**src/rtl/inst_fetch_queue_pkg.sv**
```systemverilog
// inst_fetch_queue_pkg: shared fetch types, state encoding and constants
package inst_fetch_queue_pkg;
  typedef enum logic [1:0] {S_IDLE, S_WAIT, S_DROP} fetch_state_t;
  localparam logic [31:0] DEFAULT_RESET_PC = 32'h0000_0000;
  localparam int INST_W = 32;
  localparam logic [31:0] PC_STEP = 32'd4;
  typedef struct packed {
    logic [INST_W-1:0] inst;
    logic [31:0]       pc;
    logic [31:0]       pc4;
  } fetch_entry_t;
endpackage

```
**src/rtl/ifq_fifo.sv**
```systemverilog
// ifq_fifo: circular queue of fetched {inst, pc, pc4} entries with flush
// Ports: i_clk/i_reset_n (sync, active-low), i_flush clears all entries,
// i_push/i_din write, i_pop removes head, o_empty/o_count occupancy,
// o_head current head (holds the last head while empty).
module ifq_fifo import inst_fetch_queue_pkg::*; #(
  parameter int DEPTH = 4
) (
  input  logic                    i_clk,
  input  logic                    i_reset_n,
  input  logic                    i_flush,
  input  logic                    i_push,
  input  fetch_entry_t            i_din,
  input  logic                    i_pop,
  output logic                    o_empty,
  output logic [$clog2(DEPTH):0]  o_count,
  output fetch_entry_t            o_head
);
  localparam int AW = $clog2(DEPTH);
  fetch_entry_t  r_mem [DEPTH];
  fetch_entry_t  r_last;
  logic [AW-1:0] r_wr, r_rd;
  logic [AW:0]   r_cnt;
  logic          w_full, w_push, w_pop;
  assign w_full  = r_cnt == (AW+1)'(DEPTH);
  assign o_empty = r_cnt == '0;
  assign w_push  = i_push && !w_full;
  assign w_pop   = i_pop && !o_empty;
  assign o_count = r_cnt;
  // r_last tracks the visible head so it stays on the outputs once empty
  assign o_head  = o_empty ? r_last : r_mem[r_rd];
  always_ff @(posedge i_clk)
    if (w_push && !i_flush) r_mem[r_wr] <= i_din;
  always_ff @(posedge i_clk) begin
    if (!i_reset_n) begin
      r_wr   <= '0;
      r_rd   <= '0;
      r_cnt  <= '0;
      r_last <= '0;
    end else begin
      r_last <= o_head;
      if (i_flush) begin
        r_wr  <= '0;
        r_rd  <= '0;
        r_cnt <= '0;
      end else begin
        r_wr  <= r_wr + AW'(w_push);
        r_rd  <= r_rd + AW'(w_pop);
        r_cnt <= r_cnt + (AW+1)'(w_push) - (AW+1)'(w_pop);
      end
    end
  end
endmodule

```
**src/rtl/inst_fetch_queue.sv**
```systemverilog
// inst_fetch_queue: fetch PC owner, imem req/ack master and decode-side queue
// Ports: i_clk/i_reset_n (sync, active-low); i_redirect/i_redirect_pc restart
// fetch; o_imem_req/o_imem_addr/i_imem_ack/i_imem_rdata memory handshake;
// o_out_valid/i_out_ready/o_out_inst/o_out_pc/o_out_pc4 decode handshake.
module inst_fetch_queue import inst_fetch_queue_pkg::*; #(
  parameter int          DEPTH    = 4,
  parameter logic [31:0] RESET_PC = DEFAULT_RESET_PC
) (
  input  logic        i_clk,
  input  logic        i_reset_n,
  input  logic        i_redirect,
  input  logic [31:0] i_redirect_pc,
  output logic        o_imem_req,
  output logic [31:0] o_imem_addr,
  input  logic        i_imem_ack,
  input  logic [31:0] i_imem_rdata,
  output logic        o_out_valid,
  input  logic        i_out_ready,
  output logic [31:0] o_out_inst,
  output logic [31:0] o_out_pc,
  output logic [31:0] o_out_pc4
);
  localparam int CW = $clog2(DEPTH) + 1;
  localparam logic [CW-1:0] FULL = CW'(DEPTH);
  fetch_state_t  r_state;
  logic [31:0]   r_pc;
  logic          r_req;
  logic [31:0]   w_target, w_pc4;
  logic          w_push, w_pop, w_empty;
  logic [CW-1:0] w_count;
  fetch_entry_t  w_entry, w_head;
  assign w_target    = i_redirect_pc & ~32'd3;
  assign w_pc4       = r_pc + PC_STEP;
  assign w_push      = r_state == S_WAIT && i_imem_ack && !i_redirect;
  assign w_entry     = '{inst: i_imem_rdata, pc: r_pc, pc4: w_pc4};
  assign o_out_valid = !w_empty;
  assign w_pop       = o_out_valid && i_out_ready;
  assign o_imem_req  = r_req;
  assign o_imem_addr = r_pc;
  assign o_out_inst  = w_head.inst;
  assign o_out_pc    = w_head.pc;
  assign o_out_pc4   = w_head.pc4;
  // Issue only with a free slot: with one request in flight, a push never overflows
  always_ff @(posedge i_clk) begin
    if (!i_reset_n) begin
      r_state <= S_IDLE;
      r_req   <= 1'b0;
      r_pc    <= RESET_PC;
    end else begin
      case (r_state)
        S_IDLE: begin
          if (i_redirect) r_pc <= w_target;
          else if (w_count < FULL) begin
            r_state <= S_WAIT;
            r_req   <= 1'b1;
          end
        end
        S_WAIT: begin
          if (i_redirect) begin
            r_pc    <= w_target;
            r_state <= i_imem_ack ? S_IDLE : S_DROP;
            r_req   <= !i_imem_ack;
          end else if (i_imem_ack) begin
            r_pc    <= w_pc4;
            r_state <= S_IDLE;
            r_req   <= 1'b0;
          end
        end
        S_DROP: begin
          if (i_redirect) r_pc <= w_target;
          if (i_imem_ack) begin
            r_state <= S_IDLE;
            r_req   <= 1'b0;
          end
        end
        default: begin
          r_state <= S_IDLE;
          r_req   <= 1'b0;
        end
      endcase
    end
  end
  ifq_fifo #(.DEPTH(DEPTH)) u_fifo (
    .i_clk     (i_clk),
    .i_reset_n (i_reset_n),
    .i_flush   (i_redirect),
    .i_push    (w_push),
    .i_din     (w_entry),
    .i_pop     (w_pop),
    .o_empty   (w_empty),
    .o_count   (w_count),
    .o_head    (w_head)
  );
endmodule

```
**config.mk**
```make
export PLATFORM = asap7
export DESIGN_NAME = inst_fetch_queue
export DESIGN_NICKNAME = d
export VERILOG_FILES = /design/src/rtl/inst_fetch_queue_pkg.sv /design/src/rtl/ifq_fifo.sv /design/src/rtl/inst_fetch_queue.sv
export SDC_FILE = /design/constraint.sdc
export NUM_CORES = 1
export LEC_CHECK = 0
export ABC_AREA = 0
export BUFFER_PORTS_ARGS = -buffer_cell BUFx2_ASAP7_75t_R
export CAP_MARGIN = 20
export CORE_MARGIN = 1.5
export CORE_UTILIZATION = 50
export CORNER = WC
export CTS_CLUSTER_SIZE = 28
export DETAILED_ROUTE_END_ITERATION = 12
export GPL_ROUTABILITY_DRIVEN = 0
export PLACE_DENSITY = 0.78
export SLEW_MARGIN = 20
export SYNTH_ARGS = -nofsm -noshare
export SYNTH_HDL_FRONTEND = slang
export SYNTH_SLANG_ARGS = --single-unit
```
**constraint.sdc**
```tcl
# times in ps, capacitances in fF
create_clock -name i_clk -period 720 [get_ports i_clk]
set_clock_uncertainty 20 [all_clocks]
set_input_delay 72 -clock i_clk [delete_from_list [all_inputs] [get_ports i_clk]]
set_output_delay 72 -clock i_clk [all_outputs]
set_load 0.5 [all_outputs]
```
==> Word-level counts from Yosys, hierarchy flattened <==
Memory sizes are Yosys's and may differ from the RTL's. A register that Yosys moved wholly into a read port is not among the register bits.
Cells that the tools add are included.
{ "classes": {"n_addsub": 5, "n_lt_le_gt_ge": 1, "eq_ne": 7, "mux": 19, "bitwise_logic": 1, "reduce_logical": 17} }
{ "op_table": {"columns": ["cell", "n"], "rows": [
  ["$mux 32", 3],
  ["$mux 96", 1],
  ["$pmux 32 s2", 1],
  ["$add 32x3->32 const B", 1],
  ["$mux 2", 6],
  ["$logic_and 1x1->1", 6],
  ["$mux 1", 6],
  ["$pmux 2 s3", 1],
  ["$add 2x1->2", 2],
  ["$logic_not 1->1", 4],
  ["$ne 2x2->1 const B", 2],
  ["$reduce_or 2->1", 2],
  ["$add 3x1->3", 1],
  ["$eq 3x3->1 const B", 1],
  ["$logic_not 3->1", 1],
  ["$lt 3x3->1 const B", 1],
  ["$ne 3x3->1 const B", 1],
  ["$pmux 1 s3", 1],
  ["$reduce_and 3->1", 1],
  ["$sub 3x1->3", 1],
  ["$eq 2x1->1 const B", 1],
  ["$eq 2x2->1 const B", 1],
  ["$logic_not 2->1", 1],
  ["$ne 2x1->1 const B", 1],
  ["other kinds (3)", 3]
]} }
{ "totals": {"reg_bits": 138, "ram_bits": 384, "inputBits": 69, "output_inout_bits": 130, "wordCells": 60, "mem_count": 1} }
{ "memory_table": {"columns": ["name", "depth", "width", "read_ports", "rd_ports_with_merged_regs", "write_ports", "line_no", "text"], "rows": [
  ["u_fifo.r_mem", 4, 96, 1, 1, 1, "ifq_fifo.sv:19", "fetch_entry_t r_mem [DEPTH];"]
]} }

==> Logic depth before layout (Yosys ltp) <==
Gate-level depths: netlist of run 1.
{ "depth": {"word_depth": 7, "depth_mapped": 10, "ltp_nobuf": 8} }

==> Cells and area by module <==
Synthesis of run 1 repeated with hierarchy kept, for this count alone.
{ "unflattened": {"cells_unflattened": 2826, "hier_area_um2": 367.314} }
{ "modules_own_cells": {"columns": ["mod", "n_inst", "cells_each", "area_per_inst_um2", "seq_area_each_um2"], "rows": [
  ["ifq_fifo", 1, 2478, 327.467, 142.009],
  ["inst_fetch_queue", 1, 348, 39.847, 9.623]
]} }

==> Worst setup path after synthesis of run 1 <==
No wires, ideal clock.
{ "synth_path": {"path_kind": "reg2reg", "startpoint": "reg r_pc[4], in the netlist o_imem_addr[4]", "endpoint": "mem u_fifo.r_mem[1][31] (netlist name)", "setup_ps": 27.6, "arrival_ps": 490.1, "t_required_ps": 672.4, "slack_ps": 182.3, "stages_incl_launch_ff": 10, "n_path_buf": 4, "period_less_slack_ps": 537.7, "path_cell_list": "DFFHQNx1 -> BUFx6f -> OR5x1 -> OR3x1 -> BUFx6f -> OR4x1 -> BUFx6f -> NOR2x1 -> OA211x2 -> BUFx2"} }
{ "synth_between": {"elab_chain_cells": 1} }
{ "synth_rtl": {"columns": ["item", "line_no", "text"], "rows": [
  ["start: declaration", "inst_fetch_queue.sv:26", "logic [31:0] r_pc;"],
  ["start signal: assignment", "inst_fetch_queue.sv:52", "if (i_redirect) r_pc <= w_target;"],
  ["start signal: assignment", "inst_fetch_queue.sv:60", "r_pc <= w_target;"],
  ["start signal: assignment", "inst_fetch_queue.sv:64", "r_pc <= w_pc4;"],
  ["$add 32x3->32", "inst_fetch_queue.sv:33", "assign w_pc4 = r_pc + PC_STEP;"],
  ["end: declaration", "ifq_fifo.sv:19", null]
]} }
No other way between the ends.

==> impl_metrics.env, run 1 <==
export IMPL_synth_area_um2=340.9
export IMPL_pre_cts_slack_ps=133.4
export IMPL_cts_tree="built"
export IMPL_wl_m3_um=3689
export IMPL_final_layout_size_suffix_gt1_frac=0.4223
export IMPL_ys_warn_count=1
export IMPL_multi_input_area_um2=160.3
export IMPL_grt_usage=0.1014
export IMPL_async_flop_share=0
export IMPL_setup_viol=0
export IMPL_drc=0
export IMPL_die_area_um2=847.4
export IMPL_stdcell_count=3215
export IMPL_finalMaxSlewViolations=0
export IMPL_grt_pass1_vias=22000
export IMPL_diodes=0
export IMPL_area_growth_pct=10.27
export IMPL_grt_max_degree=94
export IMPL_synth_distinct_cells=33
export IMPL_yosysSeqAreaShare=0.4311
export IMPL_final_min_clock_period_ps=692.5
export IMPL_slew_headroom=0.2285
export IMPL_cp_end_kind="output pin"
export IMPL_routedLengthm2_um=2814
export IMPL_dr_pass1_iters=4
export IMPL_cp_required_ps=628
export IMPL_grt_pass1_wl_um=11470
export IMPL_worst_pin_slew_ps=246.9
export IMPL_initial_utilization=0.5042
export IMPL_synthMostInstantiatedCell="DFFHQNx1"
export IMPL_maxCapViolCount=0
export IMPL_fin_setup_tns_ps=0
export IMPL_drt_iter0_drc=528
export IMPL_wl_per_cell_um=2.324
export IMPL_clk_pin_slew_ps=24
export IMPL_syn_inst=2756
export IMPL_register_area_um2=147.0
export IMPL_synth_seq_cells=504
export IMPL_yosys_area_top_type_share=0.4311
export IMPL_ir_drop_mv=2.189
export IMPL_nFillCells=3223
export IMPL_outcome="complete, no violations"
export IMPL_grt_ovfl_total=0
export IMPL_reg2regPathDepth=7
export IMPL_hp_class="primary input to flip-flop"
export IMPL_critPathLaunchType="flip-flop"
export IMPL_wl_m4_um=796
export IMPL_nets=3022
export IMPL_rsz0062_at_grt="false"
export IMPL_core_area_um2=676.0
export IMPL_period_share=0.9618
export IMPL_dp_hpwl_um=4789
export IMPL_fmax_mhz=1444
export IMPL_syn_avg_cell_area_um2=0.1237
export IMPL_die_w_um=29.11
export IMPL_dp_cells=2992
export IMPL_htreeDepth=1
export IMPL_clk_insertion_delay_late_ps=143
export IMPL_worstSetupPathType="flip-flop to output pin"
export IMPL_crit_fanout=26
export IMPL_synth_main_ff_cell="DFFHQNx1"
export IMPL_portBuffers=194
export IMPL_synth_top_area_cell="DFFHQNx1"
export IMPL_cts_sinks=504
export IMPL_worstHoldPathCells=5
export IMPL_cts_root_buffer="BUFx8"
export IMPL_stdcell_area_um2=375.9
export IMPL_layout_setup_ws_ps=27.50
export IMPL_dpl_cell_area_um2=348.9
export IMPL_cts_buffers_inserted=29
export IMPL_p_leak_uw=5.135
export IMPL_dieHeight_um=29.11
export IMPL_rows=96
export IMPL_synthTopCellsByCount="504 x DFFHQNx1, 359 x NAND2x1, 328 x INVx1, 297 x OA21x2, 255 x BUFx2"
export IMPL_final_util=0.5560
export IMPL_arrival_ps=601
export IMPL_power_density_nw_per_um2=4237
export IMPL_ant_nets=0
export IMPL_drt_total_wl_um=7473
export IMPL_final_hold_violation_count=0
export IMPL_viasPerCell=7.489
export IMPL_synthTopCellsByArea="DFFHQNx1 43%, NAND2x1 9.2%, OA21x2 8.9%, OA211x2 6.9%, AND2x2 6.1%"
export IMPL_io_pins=199
export IMPL_clock_path_buffers=3
export IMPL_vias=24080
==> metal layers <==
metal / up-vias / part of all wire / track usage
M3: 1481 / 0.49 / 0.2141
M7: - / 0 / 0
M2: 13110 / 0.38 / 0.2391
M1: 9295 / - / -
M5: 2 / 0.023 / 0.01631
M6: 0 / 0 / 0
M4: 185 / 0.11 / 0.02069
==> layout by cell type (no fill, tap or decap), types with 28 or more instances in the layout <==
cell	synthesis	routed
AND2x2	239	239
AO21x1	220	220
BUFx16f	0	28
BUFx2	255	384
DFFHQNx1	504	502
INVx1	328	326
NAND2x1	359	359
NOR2x1	101	101
OA211x2	202	202
OA21x2	297	297
OR3x1	110	110
==> kinds of logic (layout without fill, tap and decap cells) <==
| family | Yosys count | after routing | synth area share |
|---|---|---|---|
| buf+inv | 588 | 805 | 0.09850 |
| other cells | 1 | 2 | 0.0001283 |
| simple gates | 885 | 885 | 0.2303 |
| fa+ha+maj | 1 | 1 | 0.0005988 |
| compound gates | 755 | 755 | 0.2290 |
| flops | 504 | 504 | 0.4311 |
| xor+xnor | 22 | 22 | 0.01035 |
==> flip-flops by register name, summed over array words and instances, names as in the netlist <==
register and count:
u_fifo.r_mem 368, u_fifo.o_count 3, u_fifo.r_last 96, o_imem_addr 30, o_imem_req 1, u_fifo.r_wr 2, r_state 2, u_fifo.r_rd 2
==> power by group <==
group	leakage [uW]	switching (uW)	internal, uW	total [uW]
combinational	3.43	100	173	276
clock	0.282	235	290	526
sequential	1.43	43.9	745	791
==> worst paths after layout <==
path / endpoint / startpoint / slack, ps
setup / recovery: o_out_pc[13] / u_fifo.r_rd[0] / 28
hold reg to reg: u_fifo.r_mem[1][34] / u_fifo.r_mem[1][34] / 58
hold / removal: u_fifo.r_rd[0] / i_out_ready / 9
setup reg to reg: u_fifo.r_mem[2][80] / r_state[1] / 123
==> what timing repair did <==
action | CTS | global route
setup buffers | 0 | 1
hold buffers | 165 | 2
gates resized for setup | 2 | 2
setup endpoints to repair | 61 | 65
endpoints found under the hold margin | 154 | 5
==> worst max-delay path, cell delays in order, from the launching register on <==
cell and delay, ps:
DFFHQNx3 154, BUFx12f 57, BUFx6f 48, NAND2x1 19
OA211x2 55, OR3x1 50, OA21x2 32, BUFx2 31
==> through the flow <==
stage / hold WS (ps) / total power, uW
detailed placement: 58.78 / 1069
CTS: 1.456 / 1593
floorplan: 55.64 / 1026
finish: 8.940 / 1593
global route: 0.6000 / 1630
global placement: 57.52 / 1064
==> area by class of cell <==
cell class                      instances  share of cell area
Tie cell                                2           0.0002327
Clock buffer                           44             0.03270
Multi-Input combinational cell       1663              0.4265
Tap cell                              241             0.01870
Sequential cell                       504              0.3912
Timing Repair Buffer                  424             0.08817
Clock inverter                          9            0.004189
Inverter                              328             0.03836
No activity file was read; power rests on OpenSTA's default activity.
==> inputs of run 2 (changes only) <==
--- a/config.mk
+++ b/config.mk
@@ -15,6 +15,8 @@
 export DETAILED_ROUTE_END_ITERATION = 12
 export GPL_ROUTABILITY_DRIVEN = 0
 export PLACE_DENSITY = 0.78
+export REMOVE_ABC_BUFFERS = 1
+export SETUP_SLACK_MARGIN = 40.0
 export SLEW_MARGIN = 20
 export SYNTH_ARGS = -nofsm -noshare
 export SYNTH_HDL_FRONTEND = slang
==> impl_metrics.env, run 2 (synthesis gave the netlist of run 1 again) <==
export IMPL_power_density_nw_per_um2=4179
export IMPL_final_hold_violation_count=0
export IMPL_final_common_cell="DFFHQNx1"
export IMPL_crit_start="u_fifo.r_rd[0]"
export IMPL_clk_insertion_delay_late_ps=146
export IMPL_viasPerCell=7.466
export IMPL_p_int_uw=1194
export IMPL_final_cell_mix="502 x DFFHQNx1, 388 x BUFx2, 359 x NAND2x1"
export IMPL_initial_utilization=0.5042
export IMPL_crit_end="o_out_inst[9]"
export IMPL_dp_cells=2986
export IMPL_maxCapViolCount=0
export IMPL_io_pins=199
export IMPL_dp_hpwl_um=4688
export IMPL_r2r_slack_ps=86
export IMPL_clk_pin_slew_ps=26
export IMPL_nets=3019
export IMPL_power_switching_uw=367.6
export IMPL_clkPwrFrac=0.321
export IMPL_reg2regPathDepth=7
export IMPL_fmax_mhz=1467
export IMPL_drc=0
export IMPL_finalMaxSlewViolations=0
export IMPL_power_uw=1567
export IMPL_period_share=0.9467
export IMPL_dr_pass1_iters=6
export IMPL_top_register="u_fifo.r_mem"
export IMPL_htreeDepth=1
export IMPL_cts_buffers_inserted=28
export IMPL_vias=23970
export IMPL_hp_class="primary input to flip-flop"
export IMPL_r2r_start="r_state[0]"
export IMPL_dieHeight_um=29.11
export IMPL_clock_path_buffers=3
export IMPL_nFillCells=3304
export IMPL_grt_pass1_wl_um=11500
export IMPL_reg2reg_to="u_fifo.r_mem[2][77]"
export IMPL_ant_nets=0
export IMPL_stdcell_count=3210
export IMPL_core_area_um2=676.0
export IMPL_die_area_um2=847.4
export IMPL_critPathLaunchType="flip-flop"
export IMPL_cts_root_buffer="BUFx8"
export IMPL_worst_pin_slew_ps=235.6
export IMPL_die_w_um=29.11
export IMPL_area_growth_pct=9.996
export IMPL_cts_sinks=504
export IMPL_wl_per_cell_um=2.321
export IMPL_dpl_cell_area_um2=348.5
export IMPL_outcome="complete, no violations"
export IMPL_grt_ovfl_total=0
export IMPL_final_layout_size_suffix_gt1_frac=0.4210
export IMPL_rsz0062_at_grt="true"
export IMPL_wl_m3_um=3598
export IMPL_p_sw_frac=0.2346
export IMPL_cp_end_kind="output pin"
export IMPL_seqPwrFrac=0.504
export IMPL_final_min_clock_period_ps=681.6
export IMPL_diodes=0
export IMPL_worstSetupPathType="flip-flop to output pin"
export IMPL_drt_iter0_drc=636
export IMPL_cts_tree="built"
export IMPL_grt_usage=0.1014
export IMPL_final_util=0.5546
export IMPL_largest_reg_flops=368
export IMPL_ir_drop_mv=2.963
export IMPL_cp_required_ps=628
export IMPL_portBuffers=194
export IMPL_wl_m4_um=886
export IMPL_slew_headroom=0.2638
export IMPL_setup_viol=0
export IMPL_arrival_ps=590
export IMPL_crit_fanout=36
export IMPL_grt_pass1_vias=22080
export IMPL_routedLengthm2_um=2803
export IMPL_rows=96
export IMPL_p_leak_uw=5.143
export IMPL_stdcell_area_um2=375.0
export IMPL_p_comb_frac=0.175
export IMPL_grt_max_degree=94
export IMPL_drt_total_wl_um=7450
[run 2: cell types whose count changed in the layout (fill, tap and decap cells not counted), sizes merged]
cell     delta
INV         -3
CKINVDC     -2
[run 2: final cells by class]
type                       instances  area, um^2  share of cell area
multi-input combinational       1663       160.3              0.4275
sequential                       504       147.0              0.3921
timing repair buffer             421       33.26             0.08870
inverter                         328       14.54             0.03877
clock buffer                      47       12.06             0.03216
tap                              241       7.028             0.01874
clock inverter                     3      0.5832            0.001555
timing repair inverter             1     0.08748           0.0002333
tie                                2     0.08748           0.0002333
[run 2: worst min-delay path by stage]
stage / start / end / cells after the start
global route: i_redirect_pc[9] / o_imem_addr[9] / 4
CTS: i_redirect_pc[26] / o_imem_addr[26] / 4
global placement: u_fifo.r_mem[1][34] / u_fifo.r_mem[1][34] / 1
floorplan: i_redirect / u_fifo.r_rd[1] / 1
finish: i_redirect_pc[9] / o_imem_addr[9] / 4
detailed placement: u_fifo.r_mem[1][34] / u_fifo.r_mem[1][34] / 1
[run 2: repair_timing]
| item | 4_1_cts | 5_1_grt |
|---|---|---|
| hold endpoints to repair | 159 | 1 |
| gates resized for setup | 10 | 19 |
| setup buffers | 3 | 2 |
| setup endpoints to repair | 82 | 87 |
| cloned | 0 | 1 |
| hold buffers | 167 | 1 |
[run 2: worst max-delay path, cell delays in order, from the launching register on]
cell,delay [ps]
DFFHQNx3,111
BUFx6f,42
BUFx12f,36
BUFx12f,43
OA211x2,65
OR3x1,50
OA21x2,32
BUFx2,31
[run 2: per-layer routing]
metal	vias up	share of wire	track usage
M7	-	0	0
M6	0	0.00081	0
M5	4	0.021	0.01330
M4	155	0.12	0.02423
M3	1488	0.48	0.2092
M2	13030	0.38	0.2447
M1	9287	-	-
[run 2: power by group through the flow]
stage | logic (uW) | clock network [uW] | registers [uW]
6_report | 273 | 503 | 790
5_1_grt | 288 | 525 | 793
4_1_cts | 273 | 506 | 791
3_5_place_dp | 255 | 0 | 812
3_3_place_gp | 251 | 0 | 811
2_1_floorplan | 223 | 0 | 810
[run 2: through the flow]
stage               hold slack, ps  worst slack (ps)  TNS, ps
floorplan                    46.84             -1662  -418574
global placement             57.39             121.5        0
detailed placement           59.43             118.7        0
CTS                         0.6517             40.46        0
global route                 1.127             29.28        0
finish                       5.067             38.37        0
==> inputs of run 3 (changes only) <==
==> constraint.sdc (replaced) <==
# times in ps, capacitances in fF
create_clock -name i_clk -period 720 [get_ports i_clk]
set_clock_uncertainty 20 [all_clocks]
set_input_delay 36 -clock i_clk [delete_from_list [all_inputs] [get_ports i_clk]]
set_output_delay 36 -clock i_clk [all_outputs]
set_load 0.5 [all_outputs]
==> impl_metrics.env, run 3 (synthesis gave the netlist of run 1 again) <==
export IMPL_nFillCells=3278
export IMPL_cp_cell_sequence="INVx5 > BUFx3 > OA211x2 > OR3x1 > OA21x2 > BUFx2"
export IMPL_cts_sinks=504
export IMPL_drt_iter0_drc=503
export IMPL_reg2regPathDepth=7
export IMPL_power_density_nw_per_um2=4094
export IMPL_r2r_slack_ps=106
export IMPL_viasPerCell=7.387
export IMPL_fmax_mhz=1513
export IMPL_io_pins=199
export IMPL_register_area_um2=147.0
export IMPL_htreeDepth=1
export IMPL_area_growth_pct=11.43
export IMPL_grt_pass1_vias=22360
export IMPL_final_common_cell="DFFHQNx1"
export IMPL_grt_max_degree=95
export IMPL_outcome="complete, no violations"
export IMPL_cts_root_buffer="BUFx8"
export IMPL_grt_ovfl_total=0
export IMPL_core_area_um2=676.0
export IMPL_clk_insertion_delay_late_ps=145
export IMPL_final_min_clock_period_ps=661.0
export IMPL_rsz0062_at_grt="false"
export IMPL_slowest_delay_ps=121
export IMPL_dr_pass1_iters=4
export IMPL_final_util=0.5619
export IMPL_slowest_stage="DFFHQNx3"
export IMPL_clk_pin_slew_ps=24
export IMPL_vias=24310
export IMPL_period_share=0.9180
export IMPL_p_leak_uw=5.197
export IMPL_hp_class="primary input to flip-flop"
export IMPL_routedLengthm2_um=2845
export IMPL_setup_viol=0
export IMPL_drt_total_wl_um=7574
export IMPL_reg2reg_to="u_fifo.r_mem[1][23]"
export IMPL_critPathLaunchType="flip-flop"
export IMPL_cts_tree="built"
export IMPL_largest_reg_flops=368
export IMPL_cp_end_kind="output pin"
export IMPL_cts_buffers_inserted=28
export IMPL_final_cell_mix="502 x DFFHQNx1, 470 x BUFx2, 359 x NAND2x1"
export IMPL_crit_fanout=62
export IMPL_wl_m4_um=871
export IMPL_cp_required_ps=664
export IMPL_diodes=0
export IMPL_slew_headroom=0.2496
export IMPL_worst_pin_slew_ps=240.1
export IMPL_final_layout_size_suffix_gt1_frac=0.4367
export IMPL_maxCapViolCount=0
export IMPL_die_w_um=29.11
export IMPL_topRoutingLayerUsed="M5"
export IMPL_pre_cts_slack_ps=120.5
export IMPL_die_area_um2=847.4
export IMPL_crit_start="u_fifo.r_rd[1]"
export IMPL_drc=0
export IMPL_nets=3099
export IMPL_multi_input_area_um2=160.3
export IMPL_rows=96
export IMPL_ir_drop_mv=3.152
export IMPL_arrival_ps=605
export IMPL_r2r_start="o_imem_addr[5]"
export IMPL_wl_m3_um=3716
export IMPL_finalMaxSlewViolations=0
export IMPL_clock_path_buffers=3
export IMPL_layout_setup_ws_ps=59.01
export IMPL_dieHeight_um=29.11
export IMPL_crit_end="o_out_inst[29]"
export IMPL_grt_pass1_wl_um=11710
export IMPL_portBuffers=194
export IMPL_grt_usage=0.1038
export IMPL_final_hold_violation_count=0
export IMPL_ant_nets=0
export IMPL_initial_utilization=0.5042
export IMPL_top_register="u_fifo.r_mem"
export IMPL_worstSetupPathType="flip-flop to output pin"
export IMPL_dp_hpwl_um=4730
export IMPL_wl_per_cell_um=2.301
==> run 3: per-layer routing <==
layer  track usage  up-vias
M1               -     9448
M2          0.2475    13230
M3          0.2173     1494
M4         0.02512      141
M5         0.01251        0
M6               0        0
M7               0        -
==> run 3: critical path, delay by kind of cell (launching register included) <==
kind / cells / cell delay, ps
AOI/OAI and AO/OA: 2 / 88
buffers and inverters: 3 / 197
DFF: 1 / 121
and+or+nand+nor: 1 / 30
==> run 3: per-stage QoR <==
step | hold slack, ps | TNS [ps] | total power [uW] | instances | instance area (um^2)
global route | 1.867 | 0 | 1595 | 3291 | 379.9
CTS | 0.1318 | 0 | 1558 | 3287 | 378.8
floorplan | 10.84 | -415082 | 1033 | 2497 | 321.7
global placement | 57.54 | 0 | 1063 | 2988 | 348.5
finish | 6.786 | 0 | 1555 | 3291 | 379.9
detailed placement | 58.58 | 0 | 1068 | 2990 | 349.0
==> run 3: power by group <==
part	total (uW)	switching, uW	internal, uW
clock	485	225	259
sequential	790	43.1	745
combinational	280	100	176
total	1560	369	1180
==> run 3: final cells by class <==
class                   instances  share of cell area
clock buffers                  43             0.02952
clock inverters                 8            0.001727
inverters                     328             0.03811
multi-input cells            1663              0.4220
flip-flops and latches        504              0.3871
well taps                     241             0.01850
tie cells                       2           0.0002303
repair buffers                502              0.1028
==> run 3: how the worst min path moves through the flow <==
stage,startpoint,to,slack [ps],depth (start not counted)
2_1_floorplan,i_redirect,u_fifo.r_rd[1],11,1
6_report,i_redirect_pc[23],o_imem_addr[23],7,7
3_3_place_gp,u_fifo.r_mem[1][34],u_fifo.r_mem[1][34],58,1
3_5_place_dp,u_fifo.r_mem[1][34],u_fifo.r_mem[1][34],59,1
4_1_cts,i_out_ready,u_fifo.o_count[0],0.1,6
5_1_grt,i_redirect_pc[29],o_imem_addr[29],2,6
==> run 3: repair_timing <==
action / in CTS / in global routing
gates resized for setup: 1 / 6
hold buffers: 245 / 2
hold endpoints to repair: 207 / 2
endpoints found under the setup margin: 22 / 54
setup buffers: 1 / 0
